<file path="src/rtl/data_path_muxs_pkg.sv">
// Shared types for the pipeline stall/flush controller: FSM states, the
// per-cycle control bundle and the load-use hazard detector.
package data_path_muxs_pkg;

  typedef enum logic [1:0] {
    RUN    = 2'd0,
    DWAIT  = 2'd1,
    HALTED = 2'd2
  } ctrl_state_t;

  typedef struct packed {
    logic pc_en;
    logic en_if_id;
    logic en_id_ex;
    logic en_ex_mem;
    logic en_mem_wb;
    logic flush_if_id;
    logic flush_id_ex;
    logic flush_ex_mem;
  } ctrl_out_t;

  localparam ctrl_out_t CTRL_RUN    = 8'b11111_000;
  localparam ctrl_out_t CTRL_FREEZE = 8'b00000_000;
  localparam ctrl_out_t CTRL_RESET  = 8'b00000_111;
  localparam ctrl_out_t CTRL_REDIR  = 8'b11111_111;
  localparam ctrl_out_t CTRL_LDUSE  = 8'b00111_010;
  localparam ctrl_out_t CTRL_FMISS  = 8'b01111_100;

  // $0 never creates a dependency; rt only counts when the instruction reads it.
  function automatic logic load_use_hazard(
    input logic       load,
    input logic [4:0] dest,
    input logic [4:0] rs,
    input logic [4:0] rt,
    input logic       uses_rt
  );
    return load && (dest != 5'd0) && ((dest == rs) || (uses_rt && (dest == rt)));
  endfunction

endpackage

</file>
<file path="src/rtl/perf_counter.sv">
// Free-running event counter: synchronous clear, enable-gated increment,
// wraps modulo 2^CNT_W.
module perf_counter #(
  parameter int CNT_W = 32
) (
  input  logic             clk_i,
  input  logic             clr_i,
  input  logic             inc_i,
  output logic [CNT_W-1:0] cnt_o
);

  logic [CNT_W-1:0] cnt_q;
  logic [CNT_W-1:0] cnt_d;

  // next count
  always_comb begin
    if (clr_i) begin
      cnt_d = '0;
    end else if (inc_i) begin
      cnt_d = cnt_q + {{(CNT_W-1){1'b0}}, 1'b1};
    end else begin
      cnt_d = cnt_q;
    end
  end

  // count register
  always_ff @(posedge clk_i) begin
    cnt_q <= cnt_d;
  end

  assign cnt_o = cnt_q;

endmodule

</file>
<file path="src/rtl/pipeline_controller.sv">
// Stall/flush sequencer for the five-stage pipeline: combinational latch
// enables/flushes from state + hazards, plus stall and redirect counters.
module pipeline_controller
  import data_path_muxs_pkg::*;
#(
  parameter int CNT_W = 32
) (
  input  logic             CLK,
  input  logic             RST,
  input  logic             ihit,
  input  logic             dhit,
  input  logic             dmem_req_EX_MEM,
  input  logic             load_ID_EX,
  input  logic [4:0]       reg_dest_ID_EX,
  input  logic [4:0]       rs_IF_ID,
  input  logic [4:0]       rt_IF_ID,
  input  logic             uses_rt_IF_ID,
  input  logic             redirect_EX_MEM,
  input  logic             halt_MEM_WB,
  output logic             pc_en,
  output logic             en_IF_ID,
  output logic             en_ID_EX,
  output logic             en_EX_MEM,
  output logic             en_MEM_WB,
  output logic             flush_IF_ID,
  output logic             flush_ID_EX,
  output logic             flush_EX_MEM,
  output logic             halt,
  output logic [CNT_W-1:0] stall_cnt,
  output logic [CNT_W-1:0] flush_cnt
);

  ctrl_state_t state_q;
  ctrl_state_t state_d;
  ctrl_out_t   ctrl_s;
  logic        evaluate_s;
  logic        from_run_s;
  logic        flush_inc_s;
  logic        stall_inc_s;
  logic        hazard_s;

  assign hazard_s = load_use_hazard(load_ID_EX, reg_dest_ID_EX, rs_IF_ID,
                                    rt_IF_ID, uses_rt_IF_ID);

  // control decode: state selects freeze/evaluate, then hazards by priority
  always_comb begin
    ctrl_s      = CTRL_RUN;
    state_d     = state_q;
    evaluate_s  = 1'b0;
    from_run_s  = 1'b0;
    flush_inc_s = 1'b0;
    if (RST) begin
      ctrl_s  = CTRL_RESET;
      state_d = RUN;
    end else begin
      case (state_q)
        RUN: begin
          evaluate_s = 1'b1;
          from_run_s = 1'b1;
        end
        DWAIT: begin
          if (dhit) begin
            evaluate_s = 1'b1;
            state_d    = RUN;
          end else begin
            ctrl_s = CTRL_FREEZE;
          end
        end
        HALTED:  ctrl_s = CTRL_FREEZE;
        default: begin
          ctrl_s  = CTRL_FREEZE;
          state_d = RUN;
        end
      endcase
    end
    // halt and memory wait are only meaningful when arriving from RUN
    if (evaluate_s) begin
      if (from_run_s && halt_MEM_WB) begin
        ctrl_s  = CTRL_FREEZE;
        state_d = HALTED;
      end else if (from_run_s && dmem_req_EX_MEM && !dhit) begin
        ctrl_s  = CTRL_FREEZE;
        state_d = DWAIT;
      end else if (redirect_EX_MEM) begin
        ctrl_s      = CTRL_REDIR;
        flush_inc_s = 1'b1;
      end else if (hazard_s) begin
        ctrl_s = CTRL_LDUSE;
      end else if (!ihit) begin
        ctrl_s = CTRL_FMISS;
      end else begin
        ctrl_s = CTRL_RUN;
      end
    end else begin
      flush_inc_s = 1'b0;
    end
  end

  assign stall_inc_s = !RST && (state_q != HALTED) && !ctrl_s.pc_en;

  // FSM state register
  always_ff @(posedge CLK) begin
    if (RST) begin
      state_q <= RUN;
    end else begin
      state_q <= state_d;
    end
  end

  assign pc_en        = ctrl_s.pc_en;
  assign en_IF_ID     = ctrl_s.en_if_id;
  assign en_ID_EX     = ctrl_s.en_id_ex;
  assign en_EX_MEM    = ctrl_s.en_ex_mem;
  assign en_MEM_WB    = ctrl_s.en_mem_wb;
  assign flush_IF_ID  = ctrl_s.flush_if_id;
  assign flush_ID_EX  = ctrl_s.flush_id_ex;
  assign flush_EX_MEM = ctrl_s.flush_ex_mem;
  assign halt         = (state_q == HALTED);

  perf_counter #(.CNT_W(CNT_W)) u_stall_cnt (
    .clk_i (CLK),
    .clr_i (RST),
    .inc_i (stall_inc_s),
    .cnt_o (stall_cnt)
  );

  perf_counter #(.CNT_W(CNT_W)) u_flush_cnt (
    .clk_i (CLK),
    .clr_i (RST),
    .inc_i (flush_inc_s),
    .cnt_o (flush_cnt)
  );

endmodule

</file>
<file path="config.mk">
export PLATFORM = ihp-sg13g2
export DESIGN_NAME = pipeline_controller
export DESIGN_NICKNAME = d
export VERILOG_FILES = /design/src/rtl/data_path_muxs_pkg.sv /design/src/rtl/perf_counter.sv /design/src/rtl/pipeline_controller.sv
export SDC_FILE = /design/constraint.sdc
export NUM_CORES = 1
export LEC_CHECK = 0
export BUFFER_PORTS_ARGS = -buffer_cell sg13g2_buf_2
export CAP_MARGIN = 0
export CORE_MARGIN = 24
export CORE_UTILIZATION = 50
export DETAILED_ROUTE_END_ITERATION = 10
export PLACE_DENSITY = 0.76
export SYNTH_ARGS = -nofsm -noshare
export SYNTH_HDL_FRONTEND = slang
export SYNTH_SLANG_ARGS = --single-unit
export TNS_END_PERCENT = 50
</file>
<file path="constraint.sdc">
create_clock -name CLK -period 2.65 [get_ports CLK]
set_clock_uncertainty 0.1 [all_clocks]
set_input_delay 0.3975 -clock CLK [delete_from_list [all_inputs] [get_ports CLK]]
set_output_delay 0.3975 -clock CLK [all_outputs]
set_load 0.01 [all_outputs]
</file>
==> metrics.txt, run 1 <==
r2r setup slk around 0.66 ns; vias per cell approximately 5.4; flip-flop and latch area between 3000 and 4000 um^2; Metal2 WL around 8100 um; clock group share of total power 0.347; number of synthesis warnings 1; wire per inst approximately 23 um; fin worst setup slack 0.512 ns; first-pass iteration count of the detailed router 4; starting density of the core 0.525; FP Rows 30; cell taking the most area after synthesis dfrbpq_1; Final Setup Violations 0; pre-CTS WS approximately 0.43 ns; register area share after synthesis 0.458; area occupied by multi-input gates between 3000 and 4000 um^2; Metal4 wire length 607 um; clock buffer depth 2; Leak ~330 nW; Pwr per Cell Area around 250 nW/um^2; Post-CTS Setup Bufs 0; RSZ-0062 raised after global routing no; Tmin final between 2 and 2.5 ns; WL final 14,600 um; synth top area cells dfrbpq_1 46%, nor2_1 6.1%, xor2_1 5.6%, mux2_1 4.9%, a21oi_1 3.7%; first-pass GRT wire length 22,800 um; antenna-violating nets left 0; grt Metal3 use 0.100; max_slew headroom 0.809; Worst-Margin Slew roughly 0.48 ns; CP Data Required Time 2.15 ns; CP endpoint kind output port; critical path's top delay family compound AO/OA/AOI/OAI gates; Setup TNS 0 ns; latest clock arrival within the worst-skew pair 0.33 ns; max-cap violation count 0; Worst R2R Start state_q[0]; Max Freq roughly 0.47 GHz; crit share post-route 0.807; largest net degree at the start of global routing 17; WL Metal3 approximately 6000 um; worst path cell trace or2_1 > a221oi_1 > and2_1 > o21ai_1 > nand2_1 > buf_2; layout cell share with drive strength beyond 1 0.185; Int Pwr around 1.9 mW; placement-stage cell area roughly 8300 um^2; peak supply drop around 6.7 mV; Yosys reg bits between 60 and 70; total grt overflow 0; gr usage total 0.0714; worst path buffer plus inverter count 1; Final #Nets 643; Routability Congestion 0.531; Setup crit start state_q[0]; Tap Cells 0; Hold Path Class in2reg; Hold Crit Depth 2; Finished Cell Area 8750 um^2; max-fanout violation count 1; global routing's busiest layer Metal2; Critical Path AT approximately 1.6 ns; Die ar. 27,800 um^2; post-synth top area share 0.458; Levels on crit path 6; post_cts resized 0; global-route Metal2 utilization 0.193; number of fill cells in the layout between 700 and 800; Pins Over Slew Limit 0; total CTS buffers 17; Flop pwr share 0.610; post-DP HPWL 11,800 um; prevailing post-synth register cell dfrbpq_1; Synth Instances 443; Slowest-stage cell, CP a221oi_1; CORE AREA about 13,000 um^2; Buffers on Ports 96; synthesized area per cell ~16 um^2; mapped cell area 7050 um^2; antenna violations before repair 0; WS Path Type reg2out; min-delay src dhit; CP max FO 7; most common cell in the netlist dfrbpq_1; NetSw ~0.37 mW; failing checks fanout limit; Area Growth Syn to Fin 24.0%; Reg clk slew, reported paths approximately 0.030 ns; Distinct cells, synth 32; top cells by count, synth 66 x dfrbpq_1, 59 x nor2_1, 30 x inv_1, 29 x a21oi_1, 29 x nand3_1; grt Metal4 use 0.00334; status finished with violations; hold buffers post-CTS 0; switch share 0.165; antenna cell count 0; Logic pwr share 0.043; Die X ~170 um; I/O pin total 97; CP startpoint kind register; vias in the first global route 3,474; residual DRC count 0; TritonCTS clock tree built; via count between 3,000 and 4,000; # H-tree levels 4; depth of the worst register-to-register path 6; DRT iter0 DRCs between 150 and 200; clk root buf buf_4; DIE HEIGHT between 150 and 200 um; # clock sinks 66; final hold vios 0; crit-path max cell delay around 0.37 ns
[cells in the final DEF, fill, tap and decap left out, types with 21 or more instances in the layout]
cell / n
buf_2: 96
dfrbpq_1: 66
tiehi: 66
nor2_1: 59
inv_1: 44
a21oi_1: 29
nand3_1: 29
xor2_1: 27
buf_1: 26
nand2_1: 21
[metal layers]
layer,vias up,share of wire
Metal3,82,0.40
Metal4,0,0.042
Metal2,1492,0.56
Metal1,1845,-
Metal5,-,0
[state kept, by name (all words and copies together) (netlist names)]
| register | cells |
|---|---|
| u_flush_cnt.cnt_o | 32 |
| u_stall_cnt.cnt_o | 32 |
| state_q | 2 |
[layout make-up]
cell class | count | area share
flip-flops and latches | 66 | 0.370
clock inverters | 14 | 0.00871
multi-input cells | 316 | 0.382
inverters | 30 | 0.0187
repair buffers | 122 | 0.121
tie cells | 66 | 0.0547
clock buffers | 17 | 0.0448
[cell families (layout without fill, tap and decap cells)]
logic type             count (synthesis)  after routing  synth area share
AO/OA/AOI/OAI                         52             52            0.0754
flip-flops                            66             66             0.458
other                                  1             66           0.00103
XOR/XNOR                              41             41            0.0844
buffers and inverters                 60            183            0.0664
AND/OR/NAND/NOR                      204            204             0.266
multiplexers                          19             19            0.0489
[power groups by stage]
| stage | registers, mW | logic, mW | clock network [mW] |
|---|---|---|---|
| 2_1_floorplan | 1.37 | 0.0596 | 0 |
| 3_3_place_gp | 1.37 | 0.0931 | 0 |
| 3_5_place_dp | 1.37 | 0.0956 | 0 |
| 4_1_cts | 1.36 | 0.0959 | 0.791 |
| 5_1_grt | 1.36 | 0.109 | 0.846 |
| 6_report | 1.36 | 0.0964 | 0.775 |
[metrics by stage]
stage / hold WS (ns) / cells / total power [mW] / util
2_1_floorplan: 0.199 / 508 / 1.43 / -
6_report: 0.119 / 631 / 2.23 / 0.651
3_3_place_gp: 0.222 / 600 / 1.47 / 0.616
3_5_place_dp: 0.228 / 600 / 1.47 / 0.616
4_1_cts: 0.109 / 631 / 2.25 / 0.651
5_1_grt: 0.0986 / 631 / 2.31 / 0.651
[worst register-to-register path: stages (launching register included)]
cell and delay (ns):
dfrbpq_1 0.23, or2_1 0.13, a221oi_1 0.37, nand4_1 0.54, nor4_2 0.28, a21o_1 0.16, a21oi_1 0.05
[final timing paths]
| path | endpoint |
|---|---|
| min | state_q[0] |
| max reg2reg | u_flush_cnt.cnt_o[29] |
| min reg2reg | u_flush_cnt.cnt_o[18] |
| max | pc_en |
Power figures use the tool's default switching activity.
==> run 2: changes to the inputs <==
--- a/config.mk
+++ b/config.mk
@@ -10,7 +10,7 @@
 export CORE_MARGIN = 24
 export CORE_UTILIZATION = 50
 export DETAILED_ROUTE_END_ITERATION = 10
-export PLACE_DENSITY = 0.76
+export PLACE_DENSITY = 0.79
 export SYNTH_ARGS = -nofsm -noshare
 export SYNTH_HDL_FRONTEND = slang
 export SYNTH_SLANG_ARGS = --single-unit
==> constraint.sdc (replaced) <==
create_clock -name CLK -period 1.9 [get_ports CLK]
set_clock_uncertainty 0.1 [all_clocks]
set_input_delay 0.285 -clock CLK [delete_from_list [all_inputs] [get_ports CLK]]
set_output_delay 0.285 -clock CLK [all_outputs]
set_load 0.01 [all_outputs]
==> run 2 against run 1 <==
  * The flow still finishes with violations (fanout limit)
  * Global-route usage about the same
  * Core utilization grew 0.53 points
  * Critical path type unchanged
  * Largest cell class unchanged
  * Flip-flop and latch count unchanged
==> metrics.txt, run 2 (same netlist as run 1, synthesis figures left out) <==
Area Growth Syn to Fin 25.0%; via count 3,463; CP max FO 7; RSZ-0062 raised after global routing no; I/O pin total 97; DIE HEIGHT 167 um; gr usage total 0.0717; max_slew headroom 0.907; Slowest-stage cell, CP dfrbpq_2; most common library cell in the layout ignoring fill and taps buf_2; NetSw just over 0.5 mW; fin util 0.656; Die ar. about 28,000 um^2; vias in the first global route about 3,600; critical path's top delay family buffers and inverters; fin worst setup slack 0.126 ns; antenna violations before repair 0; Buffers on Ports 96; Metal4 wire length around 230 um; failing checks fanout limit; Tap Cells 0; wire per inst ~23 um; # clock sinks 66; crit share post-route 0.934; DRT iter0 DRCs about 170; Logic pwr share 0.044; pre-CTS WS 0.0577 ns; Flop pwr share 0.610; Metal2 WL 8340 um; layout cell share with drive strength beyond 1 0.188; peak supply drop ~5.5 mV; antenna cell count 0; status finished with violations; Tmin final 1.77 ns; worst path cell trace or2_1 > a221oi_1 > buf_4 > buf_1 > nand2_1 > o21ai_1 > buf_2; Int Pwr 2.60 mW; Max Freq around 0.56 GHz; worst path buffer plus inverter count 3; final hold vios 0; global routing's busiest layer Metal2; Final Setup Violations 0; CP startpoint kind register; number of fill cells in the layout 696; Leak 331 nW; CORE AREA between 10,000 and 15,000 um^2; grt Metal4 use 0; clk root buf buf_4; first-pass GRT wire length ~23,000 um; Final #Nets between 600 and 700; clock buffer depth 2; WS Path Type reg2out; total CTS buffers 17; vias per cell about 5.4; antenna-violating nets left 0; residual DRC count 0; first-pass iteration count of the detailed router 4; WL Metal3 just under 6000 um; # H-tree levels 4; CP Data Required Time around 1.5 ns; largest net degree at the start of global routing 17; post-DP HPWL between 10,000 and 15,000 um; TritonCTS clock tree built; Setup TNS 0 ns; max-fanout violation count 1; Die X approximately 170 um; CP endpoint kind output port; starting density of the core 0.525; max-cap violation count 0; total grt overflow 0; Critical Path AT approximately 1.4 ns; Hold Path Class in2reg; latest clock arrival within the worst-skew pair 0.33 ns; Pwr per Cell Area 353 nW/um^2; WL final between 10,000 and 15,000 um; switch share 0.164; crit-path max cell delay 0.21 ns; FP Rows 30; Routability Congestion just over 0.5; Reg clk slew, reported paths roughly 0.03 ns; Worst-Margin Slew roughly 0.23 ns; global-route Metal2 utilization 0.194; most frequent cells in the layout 97 x buf_2, 66 x tiehi, 65 x dfrbpq_1, 59 x nor2_1, 44 x inv_1; Pins Over Slew Limit 0; clock group share of total power 0.346; grt Metal3 use 0.103
==> run 2: changes by cell type in the layout (fill, tap and decap cells not counted) <==
cell,previous run,this run
dfrbpq_1,66,65
buf_4,1,2
dfrbpq_2,0,1
dlygate4sd3_1,0,1
buf_2,96,97
buf_1,26,30
==> run 2: metrics by stage <==
step	instances	total power [mW]	hold slack [ns]	instance area, um^2
after floorplan	508	2.00	0.199	7530
after global placement	605	2.04	0.218	8320
after detailed placement	605	2.05	0.227	8320
after CTS	637	3.13	0.0498	8800
after global routing	638	3.22	0.0675	8820
final	638	3.11	0.0637	8820
==> run 2: worst reg2reg max path, stage delays in order, from the launching register on <==
cell	delay, ns
dfrbpq_2	0.21
or2_1	0.12
a221oi_1	0.16
buf_4	0.16
buf_1	0.10
and4_1	0.25
buf_1	0.14
nand4_1	0.17
xor2_1	0.14
nor2_1	0.07
==> run 2: power by group through the flow <==
stage / Clock [mW] / Combinational, mW / Sequential (mW)
2_1_floorplan: 0 / 0.0831 / 1.92
3_3_place_gp: 0 / 0.129 / 1.92
3_5_place_dp: 0 / 0.132 / 1.92
4_1_cts: 1.10 / 0.135 / 1.90
5_1_grt: 1.16 / 0.154 / 1.90
6_report: 1.08 / 0.138 / 1.90
==> run 2: path summary, 6_finish.rpt <==
check,start,endpoint,slack (ns),cells after the start
worst max-delay path,state_q[0],flush_IF_ID,0.13,7
worst min-delay path,halt_MEM_WB,state_q[1],0.06,3
worst max register to register,state_q[0],u_flush_cnt.cnt_o[21],0.16,9
worst min register to register,state_q[0],state_q[1],0.21,1
==> run 2: area by class of cell <==
cell class,instances,area (um^2),area share
multi-input cells,316,3350,0.379
flip-flops and latches,66,3240,0.367
repair buffers,129,1130,0.128
tie cells,66,479,0.0543
clock buffers,17,392,0.0444
inverters,30,163,0.0185
clock inverters,14,76.2,0.00864
==> run 2: routing by layer <==
metal | share of wire | up-vias
Metal5 | 0.00069 | -
Metal4 | 0.016 | 2
Metal3 | 0.41 | 38
Metal2 | 0.58 | 1562
Metal1 | - | 1861
==> run 2: timing repair <==
| action | CTS | global route |
|---|---|---|
| hold buffers | 1 | 0 |
| endpoints found under the setup margin | 0 | 4 |
| setup buffers | 0 | 1 |
| endpoints found under the hold margin | 1 | 0 |
| resized for setup | 0 | 3 |
==> run 3: changes to the inputs <==
--- a/config.mk
+++ b/config.mk
@@ -5,12 +5,13 @@
 export SDC_FILE = /design/constraint.sdc
 export NUM_CORES = 1
 export LEC_CHECK = 0
-export BUFFER_PORTS_ARGS = -buffer_cell sg13g2_buf_2
 export CAP_MARGIN = 0
 export CORE_MARGIN = 24
 export CORE_UTILIZATION = 50
+export CTS_BUF_LIST = sg13g2_buf_4
 export DETAILED_ROUTE_END_ITERATION = 10
-export PLACE_DENSITY = 0.79
+export DONT_BUFFER_PORTS = 1
+export PLACE_DENSITY = 0.71
 export SYNTH_ARGS = -nofsm -noshare
 export SYNTH_HDL_FRONTEND = slang
 export SYNTH_SLANG_ARGS = --single-unit
==> constraint.sdc (replaced) <==
create_clock -name CLK -period 1.9 [get_ports CLK]
set_clock_uncertainty 0.1 [all_clocks]
set_input_delay 0.38 -clock CLK [delete_from_list [all_inputs] [get_ports CLK]]
set_output_delay 0.38 -clock CLK [all_outputs]
set_load 0.01 [all_outputs]
==> run 3 against run 2 <==
  * The flow still finishes with violations (fanout limit)
  * Flip-flop and latch count unchanged
  * Via count fell by 13%
  * Clock power is 34% lower
  * Critical path type unchanged
  * Largest power group unchanged
==> metrics.txt, run 3 (same netlist as run 1, synthesis figures left out) <==
Leak around 380 nW; Slowest-stage cell, CP dfrbpq_1; Pins Over Slew Limit 0; # H-tree levels 4; fin worst setup slack approximately 0.15 ns; CORE AREA 13,400 um^2; I/O pin total 97; number of fill cells in the layout ~750; layout cell share with drive strength beyond 1 0.0488; crit-path max cell delay about 0.22 ns; DRT iter0 DRCs 294; RSZ-0062 raised after global routing no; Worst-Margin Slew 0.242 ns; Buffers on Ports 0; Hold Path Class in2reg; Hold Crit Depth 1; Tap Cells 0; WS Path Type reg2out; first-pass GRT wire length ~22,000 um; final hold vios 0; Max Freq roughly 0.57 GHz; wire per inst roughly 25 um; worst r2r dst u_flush_cnt.cnt_o[29]; pre-CTS WS roughly 0.011 ns; post-DP HPWL around 10,000 um; DIE HEIGHT 167 um; worst path buffer plus inverter count 1; Pwr per Cell Area 347 nW/um^2; failing checks fanout limit; largest net degree at the start of global routing 82; Area Growth Syn to Fin 9.54%; WL final roughly 14,000 um; hold buffers post-CTS 0; peak supply drop 4.59 mV; flip-flop and latch area roughly 3200 um^2; crit share post-route 0.921; FP Rows 30; Final Setup Violations 0; total CTS buffers 17; min-delay src RST; Critical Path AT between 1 and 1.5 ns; Routability Congestion around 0.53; hold path endpoint u_flush_cnt.cnt_o[29]; status finished with violations; max-fanout violation count 1; antenna cell count 0; Tmin final about 1.7 ns; Die ar. ~28,000 um^2; # clock sinks between 60 and 70; vias in the first global route ~3,100; max_slew headroom 0.904; antenna violations before repair 0; clk root buf buf_4; worst path cell trace or2_1 > a221oi_1 > buf_2 > nand2_1 > o21ai_1; CP max FO 7; Worst R2R Start u_flush_cnt.cnt_o[3]; via count 3,023; total grt overflow 0; Die X ~170 um; placed insts 500; latest clock arrival within the worst-skew pair ~0.29 ns; Setup TNS 0 ns; antenna-violating nets left 0; CP endpoint kind output port; CP startpoint kind register; starting density of the core 0.525; r2r setup slk 0.25 ns; clock buffer depth 2; Non-Filler Instances roughly 530; residual DRC count 0; most frequent cells in the layout 66 x dfrbpq_1, 66 x tiehi, 59 x nor2_1, 44 x inv_1; Reg clk slew, reported paths 0.04 ns; first-pass iteration count of the detailed router 4; area occupied by multi-input gates between 3000 and 4000 um^2; CP Data Required Time around 1.4 ns; gr usage total 0.0677; Final #Nets 545; max-cap violation count 0; critical path's top delay family compound AO/OA/AOI/OAI gates; TritonCTS clock tree built; depth of the worst register-to-register path 7; post_cts resized 0; vias per cell ~5.7
==> run 3: metrics by stage <==
| stage | util | hold slack (ns) | power [mW] | instance area, um^2 |
|---|---|---|---|---|
| floorplan | - | 0.199 | 2.00 | 7530 |
| global placement | 0.550 | 0.217 | 1.99 | 7390 |
| detailed placement | 0.550 | 0.217 | 2.00 | 7390 |
| CTS | 0.575 | 0.0558 | 2.70 | 7730 |
| global route | 0.575 | 0.0410 | 2.78 | 7730 |
| finish | 0.575 | 0.0593 | 2.68 | 7730 |
==> run 3: worst max-delay path by stage <==
stage / from / to / slack [ns] / cells after the start
floorplan: reg_dest_ID_EX[1] / pc_en / 0.23 / 7
global route: state_q[0] / flush_IF_ID / 0.02 / 5
global placement: dmem_req_EX_MEM / u_flush_cnt.cnt_o[5] / 0.06 / 7
finish: state_q[0] / flush_IF_ID / 0.15 / 5
detailed placement: dmem_req_EX_MEM / u_flush_cnt.cnt_o[5] / 0.01 / 7
CTS: state_q[0] / flush_IF_ID / 0.12 / 5
==> run 3: area by class of cell <==
cell class / count / share of cell area
clock inverters: 14 / 0.00986
flip-flops and latches: 66 / 0.418
multi-input cells: 316 / 0.433
repair buffers: 24 / 0.0237
inverters: 30 / 0.0211
tie cells: 66 / 0.0620
clock buffers: 17 / 0.0319
==> run 3: routing by layer <==
metal   routed length [um]  vias up  GRT usage
Metal4                 286        0          0
Metal2                7440     1333      0.177
Metal3                5790       38      0.102
Metal5                   0        -          0
Metal1                   -     1652          -
==> run 3: report_power, final <==
group	total [mW]	internal [mW]	switching [mW]
clock network	0.708	0.348	0.360
registers	1.90	1.89	0.00990
logic	0.0779	0.0295	0.0484
total	2.68	2.26	0.418
==> run 3: worst register-to-register path, stage by stage, from the launching register on <==
cell,delay [ns]
dfrbpq_1,0.26
and4_1,0.22
and3_1,0.19
nand4_1,0.14
buf_1,0.18
nor4_2,0.22
nand3_1,0.13
a21oi_1,0.09
==> run 3: what timing repair did <==
item | CTS | global route
endpoints found under the hold margin | 0 | 0
setup buffers | 2 | 0
endpoints found under the setup margin | 4 | 0
